==> config.mk <==
export PLATFORM = asap7
export DESIGN_NAME = button_toggle_pulse
export DESIGN_NICKNAME = d
export VERILOG_FILES = /design/src/rtl/button_toggle_pulse.sv
export SDC_FILE = /design/constraint.sdc
export NUM_CORES = 1
export LEC_CHECK = 0
export BUFFER_PORTS_ARGS = -buffer_cell BUFx4_ASAP7_75t_R
export CAP_MARGIN = 10
export CORE_ASPECT_RATIO = 1.5
export CORE_MARGIN = 1
export CORE_UTILIZATION = 35
export CORNER = WC
export CTS_CLUSTER_SIZE = 8
export DETAILED_ROUTE_END_ITERATION = 6
export GPL_ROUTABILITY_DRIVEN = 0
export SETUP_SLACK_MARGIN = 20.0
export SYNTH_ARGS = -nofsm -noshare
export SYNTH_HDL_FRONTEND = slang
export SYNTH_SLANG_ARGS = --single-unit
export TNS_END_PERCENT = 100
==> constraint.sdc <==
# times in ps, capacitances in fF
create_clock -name clk -period 520 [get_ports clk]
set_input_delay 104 -clock clk [delete_from_list [all_inputs] [get_ports clk]]
set_output_delay 104 -clock clk [all_outputs]
set_load 3 [all_outputs]
==> src/rtl/button_toggle_pulse.sv <==
// button_toggle_pulse: synchronizes and debounces a raw push-button, then
// emits one registered t_pulse per accepted press to drive a downstream
// T flip-flop. Releases are debounced as well but never pulse.
//
// Output handshake: t_pulse is a single-cycle strobe with no ready/ack.
// The receiver must sample it on every rising edge of clk. press_count and
// busy are plain registered levels.
//
// Timing: btn_in passes through s1 and s2 before the FSM sees it. The FSM
// needs one edge to leave IDLE and DEBOUNCE_CYCLES more to accept, so a
// clean press pulses in the cycle after edge DEBOUNCE_CYCLES+3.
module button_toggle_pulse #(
  parameter int DEBOUNCE_CYCLES = 4,
  parameter int CNT_W           = 8
) (
  input  logic             clk,
  input  logic             reset,
  input  logic             btn_in,
  output logic             t_pulse,
  output logic [CNT_W-1:0] press_count,
  output logic             busy
);

  localparam int CB = $clog2(DEBOUNCE_CYCLES);
  localparam logic [CB-1:0] CNT_LAST = CB'(DEBOUNCE_CYCLES - 1);

  typedef enum logic [1:0] {
    IDLE        = 2'd0,
    PRESS_CHK   = 2'd1,
    HELD        = 2'd2,
    RELEASE_CHK = 2'd3
  } state_t;

  logic          s1;
  logic          s2;
  state_t        state;
  logic [CB-1:0] cnt;

  // Synchronizer, debounce FSM and registered outputs. busy is driven from
  // the next-state decision so it always matches the qualifying states.
  always_ff @(posedge clk) begin
    if (!reset) begin
      s1          <= 1'b0;
      s2          <= 1'b0;
      state       <= IDLE;
      cnt         <= '0;
      t_pulse     <= 1'b0;
      press_count <= '0;
      busy        <= 1'b0;
    end else begin
      s1      <= btn_in;
      s2      <= s1;
      t_pulse <= 1'b0;
      case (state)
        IDLE: begin
          if (s2) begin
            state <= PRESS_CHK;
            cnt   <= '0;
            busy  <= 1'b1;
          end else begin
            busy  <= 1'b0;
          end
        end
        PRESS_CHK: begin
          if (!s2) begin
            state <= IDLE;
            cnt   <= '0;
            busy  <= 1'b0;
          end else if (cnt == CNT_LAST) begin
            // Press accepted: pulse and count on the same edge as entering HELD.
            state       <= HELD;
            cnt         <= '0;
            busy        <= 1'b0;
            t_pulse     <= 1'b1;
            press_count <= press_count + 1'b1;
          end else begin
            cnt  <= cnt + 1'b1;
            busy <= 1'b1;
          end
        end
        HELD: begin
          if (!s2) begin
            state <= RELEASE_CHK;
            cnt   <= '0;
            busy  <= 1'b1;
          end else begin
            busy  <= 1'b0;
          end
        end
        RELEASE_CHK: begin
          if (s2) begin
            state <= HELD;
            cnt   <= '0;
            busy  <= 1'b0;
          end else if (cnt == CNT_LAST) begin
            // Release accepted silently; releases never pulse.
            state <= IDLE;
            cnt   <= '0;
            busy  <= 1'b0;
          end else begin
            cnt  <= cnt + 1'b1;
            busy <= 1'b1;
          end
        end
        default: begin
          state <= IDLE;
          cnt   <= '0;
          busy  <= 1'b0;
        end
      endcase
    end
  end

endmodule

# ---- Word-level counts from Yosys, hierarchy flattened
# Index checks and enable logic that the tools add are counted.
dict set report word_totals {
  in_bits 3
  out_inout_bits 10
  register_bits 16
}
dict set report op_classes {
  eq_ne 8
  muxes 20
  n_reduce_logical 5
  addsub 2
}
# cell count
set op_table {}
lappend op_table {{2-to-1 mux 2 bit} 11}
lappend op_table {{case mux 2 bit (4 select lines)} 2}
lappend op_table {{adder 8 x 1 -> 8 bit, second input constant} 1}
lappend op_table {{equality test 2 bit, second input constant} 3}
lappend op_table {{2-to-1 mux 1 bit} 6}
lappend op_table {{inequality test 3 bit, second input constant} 2}
lappend op_table {{AND reduction 3 bit} 2}
lappend op_table {{inequality test 2 bit, second input constant} 2}
lappend op_table {{case mux 1 bit (4 select lines)} 1}
lappend op_table {{AND reduction 4 bit} 1}
lappend op_table {{adder 2 x 1 -> 2 bit, second input constant} 1}
lappend op_table {{equality test 2 x 1 -> 1 bit, second input constant} 1}
lappend op_table {{logical NOT 2 bit} 1}
lappend op_table {{AND reduction 2 bit} 1}

# ---- Logic depth before layout (Yosys ltp)
# Gate-level depths: netlist (run 1).
dict set report depth {
  depth_word 4
  mapped_depth 6
}

# ---- Worst setup path after synthesis (run 1)
# Ideal clock, no wire load.
dict set report synth_timing {
  kind {flip-flop to flip-flop}
  start {reg cnt[0]}
  end {reg press_count[3]}
  setup_ps 26.8
  slack_ps 136.7
  stages_incl_launch_ff 7
  t_arrival_ps 356.5
  required_time_ps 493.2
  cell_sequence {DFFHQNx1 -> OR3x2 -> OR5x1 -> BUFx6f -> OAI21x1 -> OA211x2 -> BUFx6f}
}
dict set report synth_between {
  elab_chain_cells 2
}
# item line
set synth_lines {}
lappend synth_lines {{start: declaration} 37} ;# logic [CB-1:0] cnt;
lappend synth_lines {{start signal: assignment} 77} ;# cnt <= cnt + 1'b1;
lappend synth_lines {{start signal: assignment} 101} ;# cnt <= cnt + 1'b1;
lappend synth_lines {{equality test 2 bit} 69} ;# end else if (cnt == CNT_LAST) begin
lappend synth_lines {{AND reduction 3 bit (no source line)} --}
lappend synth_lines {{end signal: assignment} 75} ;# press_count <= press_count + 1'b1;
lappend synth_lines {{end: declaration} 20} ;# output logic [CNT_W-1:0] press_count,
# Every way passes these cells.
# A chain may end at the register's enable or synchronous reset.

# ---- Worst setup path after layout (run 1)
dict set report layout_timing {
  start {reg cnt[0]}
  end {reg press_count[4]}
}
# The elaborated chain is that of the path after synthesis.

==> results of run 1 <==
==> cell type report <==
cell class / instances / area (µm²) / area share
Sequential cell: 16 / 4.67 / 0.365
Multi-Input combinational cell: 43 / 4.58 / 0.358
Tap cell: 48 / 1.40 / 0.109
Timing Repair Buffer: 12 / 1.22 / 0.0958
Inverter: 16 / 0.700 / 0.0547
Clock buffer: 3 / 0.219 / 0.0171
==> power groups by stage <==
stage / Combinational, mW / Clock (mW) / Sequential [mW]
2_1_floorplan: 0.00115 / 0 / 0.0302
3_3_place_gp: 0.00169 / 0 / 0.0302
3_5_place_dp: 0.00170 / 0 / 0.0302
4_1_cts: 0.00169 / 0.0131 / 0.0290
5_1_grt: 0.00177 / 0.0140 / 0.0290
6_report: 0.00167 / 0.0130 / 0.0290
==> cells in the mapped netlist <==
cell,n
OAI21x1,4
NOR2x1,2
AND2x2,3
DFFHQNx1,16
INVx1,16
AND3x1,9
XNOR2x2,2
OR4x1,1
OA21x2,2
OR2x4,1
OR5x2,1
OR3x1,4
BUFx2,2
AND3x2,1
AOI21x1,1
BUFx6f,2
OA211x2,2
OR5x1,2
OR3x2,1
XNOR2x1,1
XOR2x2,2
NAND2x1,3
OR4x2,1
==> cells by family after synthesis <==
group / count (synthesis)
simple gates: 29
xor+xnor: 5
buf+inv: 20
flops: 16
compound gates: 9
==> how the worst max path moves through the flow <==
stage	to	cells past startpoint	slack, ps
final	press_count[4]$_SDFFE_PN0P_	4	144
after global routing	press_count[4]$_SDFFE_PN0P_	4	137
after CTS	press_count[4]$_SDFFE_PN0P_	4	142
after detailed placement	press_count[4]$_SDFFE_PN0P_	4	144
after global placement	press_count[4]$_SDFFE_PN0P_	4	149
after floorplan	press_count[3]$_SDFFE_PN0P_	6	137
==> placed cells by master (no fill, tap or decap), drive strengths merged <==
master	instances
OAI21	4
OR5	3
XNOR2	3
OA21	2
AND3	10
BUF	15
AOI21	1
OR3	5
OR2	1
INV	16
AND2	3
NAND2	3
DFFHQN	16
XOR2	2
NOR2	2
OA211	2
OR4	2
==> per-layer routing <==
layer / track usage / share of wire / up-vias
M7: 0 / 0 / -
M6: 0 / 0 / 0
M5: 0.0185 / 0.040 / 0
M4: 0.0187 / 0.081 / 9
M3: 0.0717 / 0.50 / 25
M2: 0.0641 / 0.36 / 340
M1: - / - / 277
==> flip-flops by register name (all words and copies together), names as in the netlist <==
name and count:
busy 1, cnt 2, press_count 8, s1 1, s2 1, state 2
t_pulse 1
==> flow_metrics.py, run 1 <==
metrics = {
    "status": {
        "status": "completed",
    },
    "global_route": {
        "grt_max_degree": 15,
        "grtUsageTotal": 0.0355,
        "grt.overflow.total": 0,
        "grt_pass1_vias": 592,
        "grt_pass1_wl_um": 246,
    },
    "clocking": {
        "clkSlewWorstSetupHoldPaths_ps": 40,
        "cts-hold-fix-buffers": 0,
        "cts_buffers": 3,
        "cts_setup_buffers": 0,
        "cts_buffer_depth": 2,
        "cts.sinks": 16,
        "clk_latency_ps": 63,
        "cts_tree": "built",
        "htree_levels": 1,
        "cts-root-buf": "BUFx2",
        "cts_resized": 0,
    },
    "synth": {
        "synthAdderAreaFrac": 0,
        "synth_area_um2": 10.4,
        "synth_comb_area_leader": "simple AND/OR/NAND/NOR gates",
        "synth_seq_area_share": 0.449,
        "synth.distinct_cells": 23,
        "synth_xor_area_frac": 0.0787,
        "yosys_warnings": 1,
        "yosys.area.top_type": "DFFHQNx1",
        "synthTopCellsByArea": "DFFHQNx1 (45%), AND3x1 (7.6%), INVx1 (6.7%)",
        "yosys.area_share.simple": 0.264,
        "synth-compound-area-share": 0.0983,
        "syn_nets": 82,
        "synth_cells": 79,
        "avgSynthCellArea_um2": 0.131,
        "synth_top_area_frac": 0.449,
        "ys_ff_latch": 16,
    },
    "sta": {
        "finalCriticalPeriod_ps": 376,
        "setup_viol": 0,
        "post-route-worst-setup-slack_ps": 144,
        "hold_viol": 0,
        "clock_skew_ps": 5.44,
        "relSlewSlack": 0.715,
        "worstMarginPinSlew_ps": 91.1,
        "tns_ps": 0,
        "finalCritPeriodShare": 0.723,
        "rsz0062_at_grt": "false",
        "max_freq_mhz": 2660,
        "slew_violations": 0,
        "whs_ps": 72.4,
    },
    "worst_setup_path": {
        "path_delay_family": "simple AND/OR/NAND/NOR gates",
        "worstSetupEndpointType": "flip-flop",
        "critical_path_class": "flip-flop to flip-flop",
        "worstSetupStartpoint": "cnt[0]$_SDFFE_PN0P_",
        "regToRegStartpoint": "cnt[0]$_SDFFE_PN0P_",
        "cp.arrival_ps": 421,
        "slowest_stage": "OR5x1",
        "cp_cell_sequence": "OR3x2 > OR5x1 > OAI21x1 > AND3x2",
        "critPathMaxFanout": 8,
        "max_stage_delay_ps": 109,
        "rrSetupSlack_ps": 144,
        "crit_buf_inv": 0,
        "r2r-end": "press_count[4]$_SDFFE_PN0P_",
        "reg2regPathDepth": 4,
        "critPathLaunchType": "flip-flop",
        "worstPathRequired_ps": 565,
    },
    "placement": {
        "port_buffers": 12,
        "dp_hpwl_um": 116,
        "placed_area_um2": 12.6,
        "pre_cts_ws_ps": 144,
        "dp_cells": 135,
    },
    "die": {
        "dieArea_um2": 55.9,
        "rows": 24,
        "ioPinCount": 13,
        "core_region_area_um2": 28.3,
        "start_util": 0.366,
        "die_w_um": 6.45,
        "die_y_um": 8.67,
    },
    "power_and_ir_drop": {
        "p_sw_mw": 0.00940,
        "power_density_nw_per_um2": 3420,
        "sw_frac_of_total": 0.215,
        "power.total_mw": 0.0437,
        "pwr-share-seq": 0.664,
        "p_leak_nw": 178,
        "comb_power_share": 0.038,
        "p_int_mw": 0.0341,
        "pwr-share-clk": 0.298,
        "ir_worst_vdd_mv": 1.00,
    },
    "detailed_routing": {
        "drt_wl_total_um": 149,
        "wl_m3_um": 75,
        "drc": 0,
        "wl_m2_um": 54,
        "drt_iter0_drc": 13,
        "ant_nets": 0,
        "wl_per_cell_um": 1.08,
        "vias": 651,
        "m4_length_um": 12,
        "firstDrtPassIters": 2,
        "vias_per_cell": 4.72,
    },
    "hold_path": {
        "min_from": "s1$_SDFF_PN0_",
        "holdPathStages": 1,
        "hp-class": "flip-flop to flip-flop",
        "holdPathEnd": "s2$_SDFF_PN0_",
    },
    "final_layout": {
        "final_net_count": 95,
        "antenna_cells": 0,
        "final_util": 0.451,
        "num-fill-cells": 156,
        "fin_cells": 138,
        "syn_to_final_growth_pct": 23.2,
        "final_area_um2": 12.8,
        "drive_gt1_frac": 0.344,
    },
    "run": {
        "max_cap_violations": 0,
    },
}
No activity file was read; power rests on OpenSTA's default activity.
==> inputs of run 2 (changes only) <==
==> constraint.sdc (replaced) <==
# times in ps, capacitances in fF
create_clock -name clk -period 320 [get_ports clk]
set_input_delay 64 -clock clk [delete_from_list [all_inputs] [get_ports clk]]
set_output_delay 64 -clock clk [all_outputs]
set_load 3 [all_outputs]
==> run 2 against run 1 <==
  * The run now ends with negative setup slack unresolved
  * Cell count grew 19%
  * First-iteration DRC count shrank 69%
  * Clock-buffer cell count grew 1
  * Core utilization grew 9.0 points
  * Critical path depth is the same
  * Register-to-register slack lost 170 ps
  * Sequential power grew 62%
  * Wire length grew 13%
  * Total power grew 75%
  * Flip-flop and latch count is the same
  * Via count grew 15%
  * Largest cell class unchanged
==> flow_metrics.py, run 2 (synthesis gave the netlist of run 1 again) <==
metrics = {
    "detailed_routing": {
        "m4_length_um": 8,
        "wl_m3_um": 90,
        "vias": 747,
        "firstDrtPassIters": 2,
        "wl_per_cell_um": 1.03,
        "drc": 0,
        "routed.top_layer": "M5",
        "drt_iter0_drc": 4,
        "drt_wl_total_um": 169,
        "ant_nets": 0,
        "wl_m2_um": 64,
        "vias_per_cell": 4.55,
    },
    "clocking": {
        "cts_buffers": 3,
        "clkSlewWorstSetupHoldPaths_ps": 43,
        "clk_latency_ps": 65,
        "cts.sinks": 16,
        "cts_buffer_depth": 2,
        "cts-root-buf": "BUFx2",
        "htree_levels": 1,
        "cts_tree": "built",
    },
    "status": {
        "status": "complete, but fails checks",
        "violations": "negative setup slack",
    },
    "final_layout": {
        "largest_reg_flops": 8,
        "drive_gt1_frac": 0.543,
        "final_area_um2": 15.3,
        "syn_to_final_growth_pct": 47.6,
        "final_cell_mix": "BUFx2 (20), DFFHQNx1 (16), INVx1 (10)",
        "final_util": 0.541,
        "final_common_cell": "BUFx2",
        "final_net_count": 120,
        "antenna_cells": 0,
        "largest_register": "press_count",
        "reg.largest.list": "press_count (8), cnt (2), state (2)",
    },
    "global_route": {
        "grt_pass1_vias": 730,
        "grt.overflow.total": 0,
        "grtUsageTotal": 0.0404,
        "grt_pass1_wl_um": 289,
        "grt_max_degree": 15,
    },
    "sta": {
        "finalCritPeriodShare": 1.09,
        "setup_viol": 6,
        "post-route-worst-setup-slack_ps": -27.5,
        "relSlewSlack": 0.742,
        "hold_viol": 0,
        "whs_ps": 35.2,
        "clock_skew_ps": 5.31,
        "slew_violations": 0,
        "max_freq_mhz": 2880,
        "worstMarginPinSlew_ps": 82.6,
        "finalCriticalPeriod_ps": 348,
        "rsz0062_at_grt": "true",
    },
    "worst_setup_path": {
        "regToRegStartpoint": "state[0]$_SDFFE_PN0P_",
        "worstSetupEndpointType": "flip-flop",
        "critical_path_class": "flip-flop to flip-flop",
        "cp.arrival_ps": 394,
        "r2r-end": "press_count[5]$_SDFFE_PN0P_",
        "rrSetupSlack_ps": -28,
        "critPathLaunchType": "flip-flop",
        "critPathMaxFanout": 5,
        "worstPathRequired_ps": 367,
        "reg2regPathDepth": 4,
    },
    "placement": {
        "port_buffers": 12,
        "pre_cts_ws_ps": -27.6,
        "placed_area_um2": 13.6,
        "dp_hpwl_um": 132,
    },
    "run": {
        "max_cap_violations": 0,
    },
    "die": {
        "core_region_area_um2": 28.3,
        "dieArea_um2": 55.9,
        "die_w_um": 6.45,
        "rows": 24,
        "die_y_um": 8.67,
        "ioPinCount": 13,
        "start_util": 0.366,
    },
    "power_and_ir_drop": {
        "power_density_nw_per_um2": 5000,
        "p_leak_nw": 253,
        "ir_worst_vdd_mv": 1.37,
    },
    "hold_path": {
        "holdPathEnd": "s1$_SDFF_PN0_",
        "holdPathStages": 2,
        "hp-class": "input pin to flip-flop",
        "min_from": "btn_in",
    },
}
==> run 2: worst max-delay path by stage <==
stage	to	slack, ps	start	depth (start not counted)
after detailed placement	press_count[4]$_SDFFE_PN0P_	-28	cnt[0]$_SDFFE_PN0P_	4
final	press_count[5]$_SDFFE_PN0P_	-28	state[0]$_SDFFE_PN0P_	4
after global routing	press_count[4]$_SDFFE_PN0P_	-33	state[0]$_SDFFE_PN0P_	4
after floorplan	press_count[3]$_SDFFE_PN0P_	-62	cnt[0]$_SDFFE_PN0P_	6
after CTS	press_count[5]$_SDFFE_PN0P_	-26	cnt[0]$_SDFFE_PN0P_	4
after global placement	press_count[4]$_SDFFE_PN0P_	-22	state[0]$_SDFFE_PN0P_	4
==> run 2: routing by layer <==
metal,GRT usage,up-vias
M6,0,0
M3,0.0865,24
M5,0.0215,0
M7,0,-
M4,0.0157,9
M1,-,328
M2,0.0716,386
==> run 2: layout make-up <==
class | count | area [µm²]
clock buffers | 4 | 0.335
inverters | 16 | 0.816
well taps | 48 | 1.40
repair buffers | 37 | 3.53
multi-input cells | 43 | 4.58
flip-flops and latches | 16 | 4.67
fillers | 163 | 13.0
==> run 2: worst max-delay path, cell delays in order, from the launching register on <==
cell	delay, ps
DFFHQNx1	89
OR3x2	67
OR5x2	97
XNOR2x2	49
AND2x2	27
==> run 2: timing repair <==
| action | in CTS | in global routing |
|---|---|---|
| hold buffers | 0 | 0 |
| gates resized for setup | 24 | 9 |
| setup endpoints to repair | 14 | 17 |
| setup buffers | 5 | 7 |
| pin swaps | 4 | 1 |
==> run 2: report_power, final <==
part	switching, mW	internal [mW]
Sequential	0.000239	0.0467
Clock	0.0147	0.0119
Combinational	0.00148	0.00143
==> run 2: per-stage QoR <==
stage          cells  total power, mW  setup TNS, ps
5_1_grt          164           0.0786           -161
6_report         164           0.0767           -112
3_5_place_dp     149           0.0520          -97.0
2_1_floorplan     79           0.0509           -228
3_3_place_gp     149           0.0520          -80.0
4_1_cts          158           0.0771           -100
==> inputs of run 3 (changes only) <==
--- a/config.mk
+++ b/config.mk
@@ -5,6 +5,7 @@
 export SDC_FILE = /design/constraint.sdc
 export NUM_CORES = 1
 export LEC_CHECK = 0
+export ABC_AREA = 1
 export BUFFER_PORTS_ARGS = -buffer_cell BUFx4_ASAP7_75t_R
 export CAP_MARGIN = 10
 export CORE_ASPECT_RATIO = 1.5
==> run 3 against run 2 <==
  * The run now ends clean
  * Synthesized cell count increased by 27%
  * Non-clock buffer count increased by 5
  * Cell area increased by 19%
  * Die area increased by 17%
  * Sequential power about the same
  * Critical endpoint is now press_count[4]$_SDFFE_PN0P_
==> flow_metrics.py, run 3 <==
metrics = {
    "status": {
        "status": "completed",
    },
    "synth": {
        "synth_area_um2": 12.8,
        "yosys.area_share.simple": 0.299,
        "yosys_warnings": 1,
        "synth_top_area_frac": 0.364,
        "ys_ff_latch": 16,
        "yosys-top-cells-count": "DFFHQNx1 (16), NAND2x1 (15), AOI21x1 (11), INVx1 (11), NOR2x1 (7)",
        "synth.distinct_cells": 19,
        "avgSynthCellArea_um2": 0.128,
        "synth_xor_area_frac": 0.0626,
        "synth-compound-area-share": 0.172,
        "synthAdderAreaFrac": 0,
        "synthTopCellsByArea": "DFFHQNx1 (36%), NAND2x1 (10%), AOI21x1 (10%)",
        "syn_nets": 103,
        "yosysMostFrequentCell": "DFFHQNx1",
        "ys.flop_type": "DFFHQNx1",
        "synth_seq_area_share": 0.364,
        "synthArstFlopShare": 0,
        "yosys.area.top_type": "DFFHQNx1",
        "synth_cells": 100,
        "synth_comb_area_leader": "simple AND/OR/NAND/NOR gates",
    },
    "clocking": {
        "clkSlewWorstSetupHoldPaths_ps": 45,
        "cts.sinks": 16,
        "clk_latency_ps": 65,
        "cts_buffers": 3,
        "cts_tree": "built",
        "htree_levels": 1,
        "cts_buffer_depth": 2,
        "cts-root-buf": "BUFx2",
    },
    "sta": {
        "rsz0062_at_grt": "true",
        "finalCriticalPeriod_ps": 297,
        "tns_ps": 0,
        "slew_violations": 0,
        "clock_skew_ps": 5.50,
        "relSlewSlack": 0.718,
        "finalCritPeriodShare": 0.929,
        "max_freq_mhz": 3360,
        "worstMarginPinSlew_ps": 90.1,
        "setup_viol": 0,
        "hold_viol": 0,
    },
    "final_layout": {
        "drive_gt1_frac": 0.500,
        "final_area_um2": 18.3,
        "syn_to_final_growth_pct": 42.5,
        "reg.largest.list": "press_count (8), cnt (2), state (2)",
        "final_cell_mix": "BUFx2 (26), DFFHQNx1 (16), NAND2x1 (15)",
        "final_util": 0.510,
        "final_common_cell": "BUFx2",
        "largest_register": "press_count",
        "final_net_count": 148,
        "antenna_cells": 0,
        "largest_reg_flops": 8,
        "num-fill-cells": 208,
    },
    "power_and_ir_drop": {
        "power.total_mw": 0.0770,
        "p_leak_nw": 281,
        "ir_worst_vdd_mv": 1.21,
        "power_density_nw_per_um2": 4210,
    },
    "die": {
        "start_util": 0.358,
        "ioPinCount": 13,
        "dieArea_um2": 65.3,
        "rows": 27,
        "core_region_area_um2": 35.8,
        "die_y_um": 9.41,
        "die_w_um": 6.94,
    },
    "detailed_routing": {
        "firstDrtPassIters": 2,
        "vias_per_cell": 4.63,
        "wl_per_cell_um": 1.14,
        "ant_nets": 0,
        "drt_wl_total_um": 225,
        "drc": 0,
        "vias": 917,
        "drt_iter0_drc": 6,
    },
    "worst_setup_path": {
        "crit_end": "press_count[4]$_SDFFE_PN0P_",
        "reg2regPathDepth": 6,
        "critPathLaunchType": "flip-flop",
        "rrSetupSlack_ps": 23,
        "worstSetupEndpointType": "flip-flop",
        "critical_path_class": "flip-flop to flip-flop",
        "worstPathRequired_ps": 368,
        "worstSetupStartpoint": "press_count[0]$_SDFFE_PN0P_",
        "regToRegStartpoint": "press_count[0]$_SDFFE_PN0P_",
        "r2r-end": "press_count[4]$_SDFFE_PN0P_",
        "critPathMaxFanout": 6,
        "cp.arrival_ps": 345,
    },
    "global_route": {
        "grt_max_degree": 11,
        "grtUsageTotal": 0.0442,
        "grt_pass1_wl_um": 372,
        "grt_pass1_vias": 927,
        "grt.overflow.total": 0,
    },
    "run": {
        "max_cap_violations": 0,
    },
    "placement": {
        "port_buffers": 12,
        "dp_hpwl_um": 164,
        "placed_area_um2": 15.9,
    },
    "hold_path": {
        "hp-class": "input pin to flip-flop",
    },
}
run 3: cell types whose count changed after synthesis, moves of 5 or more:
cell,before,now
NOR2x1,2,7
INVx2,0,6
INVx1,16,11
AOI21x1,1,11
NAND2x1,3,15
run 3: cell families after synthesis:
family | count (synthesis)
buf+inv | 20
flops | 16
xor+xnor | 5
compound gates | 20
simple gates | 39
run 3: layer usage:
layer | track usage | wire, µm | vias up
M4 | 0.0170 | 11 | 10
M1 | - | - | 397
M7 | 0 | 0 | -
M5 | 0.0185 | 7 | 0
M3 | 0.103 | 127 | 28
M6 | 0 | 0 | 0
M2 | 0.0735 | 78 | 482
run 3: cell type report:
cell class                      count  area, µm²  area share
Clock buffer                        4      0.335      0.0184
Inverter                           18       1.05      0.0575
Sequential cell                    16       4.67       0.255
Tap cell                           54       1.57      0.0862
Timing Repair Buffer               42       3.75       0.205
Multi-Input combinational cell     64       6.90       0.377
run 3: where the power goes:
part           internal [mW]  total (mW)  switching, mW
Sequential            0.0467      0.0469       0.000216
Clock                 0.0119      0.0266         0.0146
Combinational        0.00132     0.00344        0.00189
Total                 0.0599      0.0770         0.0168
run 3: through the flow:
step / instances / hold WS, ps / worst slack (ps)
final: 198 / 35.5 / 22.8
after global routing: 198 / 30.6 / 10.7
after CTS: 188 / 34.0 / 20.0
after detailed placement: 171 / 75.4 / 25.8
after global placement: 171 / 73.3 / 30.2
after floorplan: 100 / 67.9 / 28.8
run 3: worst min path at each step:
stage,start,endpoint,cells after the start
after floorplan,reset,cnt[0]$_SDFFE_PN0P_,1
after global placement,s1$_SDFF_PN0_,s2$_SDFF_PN0_,1
after detailed placement,s1$_SDFF_PN0_,s2$_SDFF_PN0_,1
after CTS,btn_in,s1$_SDFF_PN0_,2
after global routing,btn_in,s1$_SDFF_PN0_,2
final,btn_in,s1$_SDFF_PN0_,2
run 3: critical path, stage by stage, from the launching register on:
cell and delay, ps:
DFFHQNx1 91, BUFx2 42, NOR2x2 31, NAND2x1 29, XOR2x2 54, NAND2x1 14, AOI21x1 17
run 3: repair_timing:
action / 4_1_cts / 5_1_grt
pin swaps: 0 / 1
endpoints found under the setup margin: 8 / 16
setup buffers: 13 / 10
cloned: 0 / 0
hold buffers: 0 / 0
resized for setup: 11 / 7
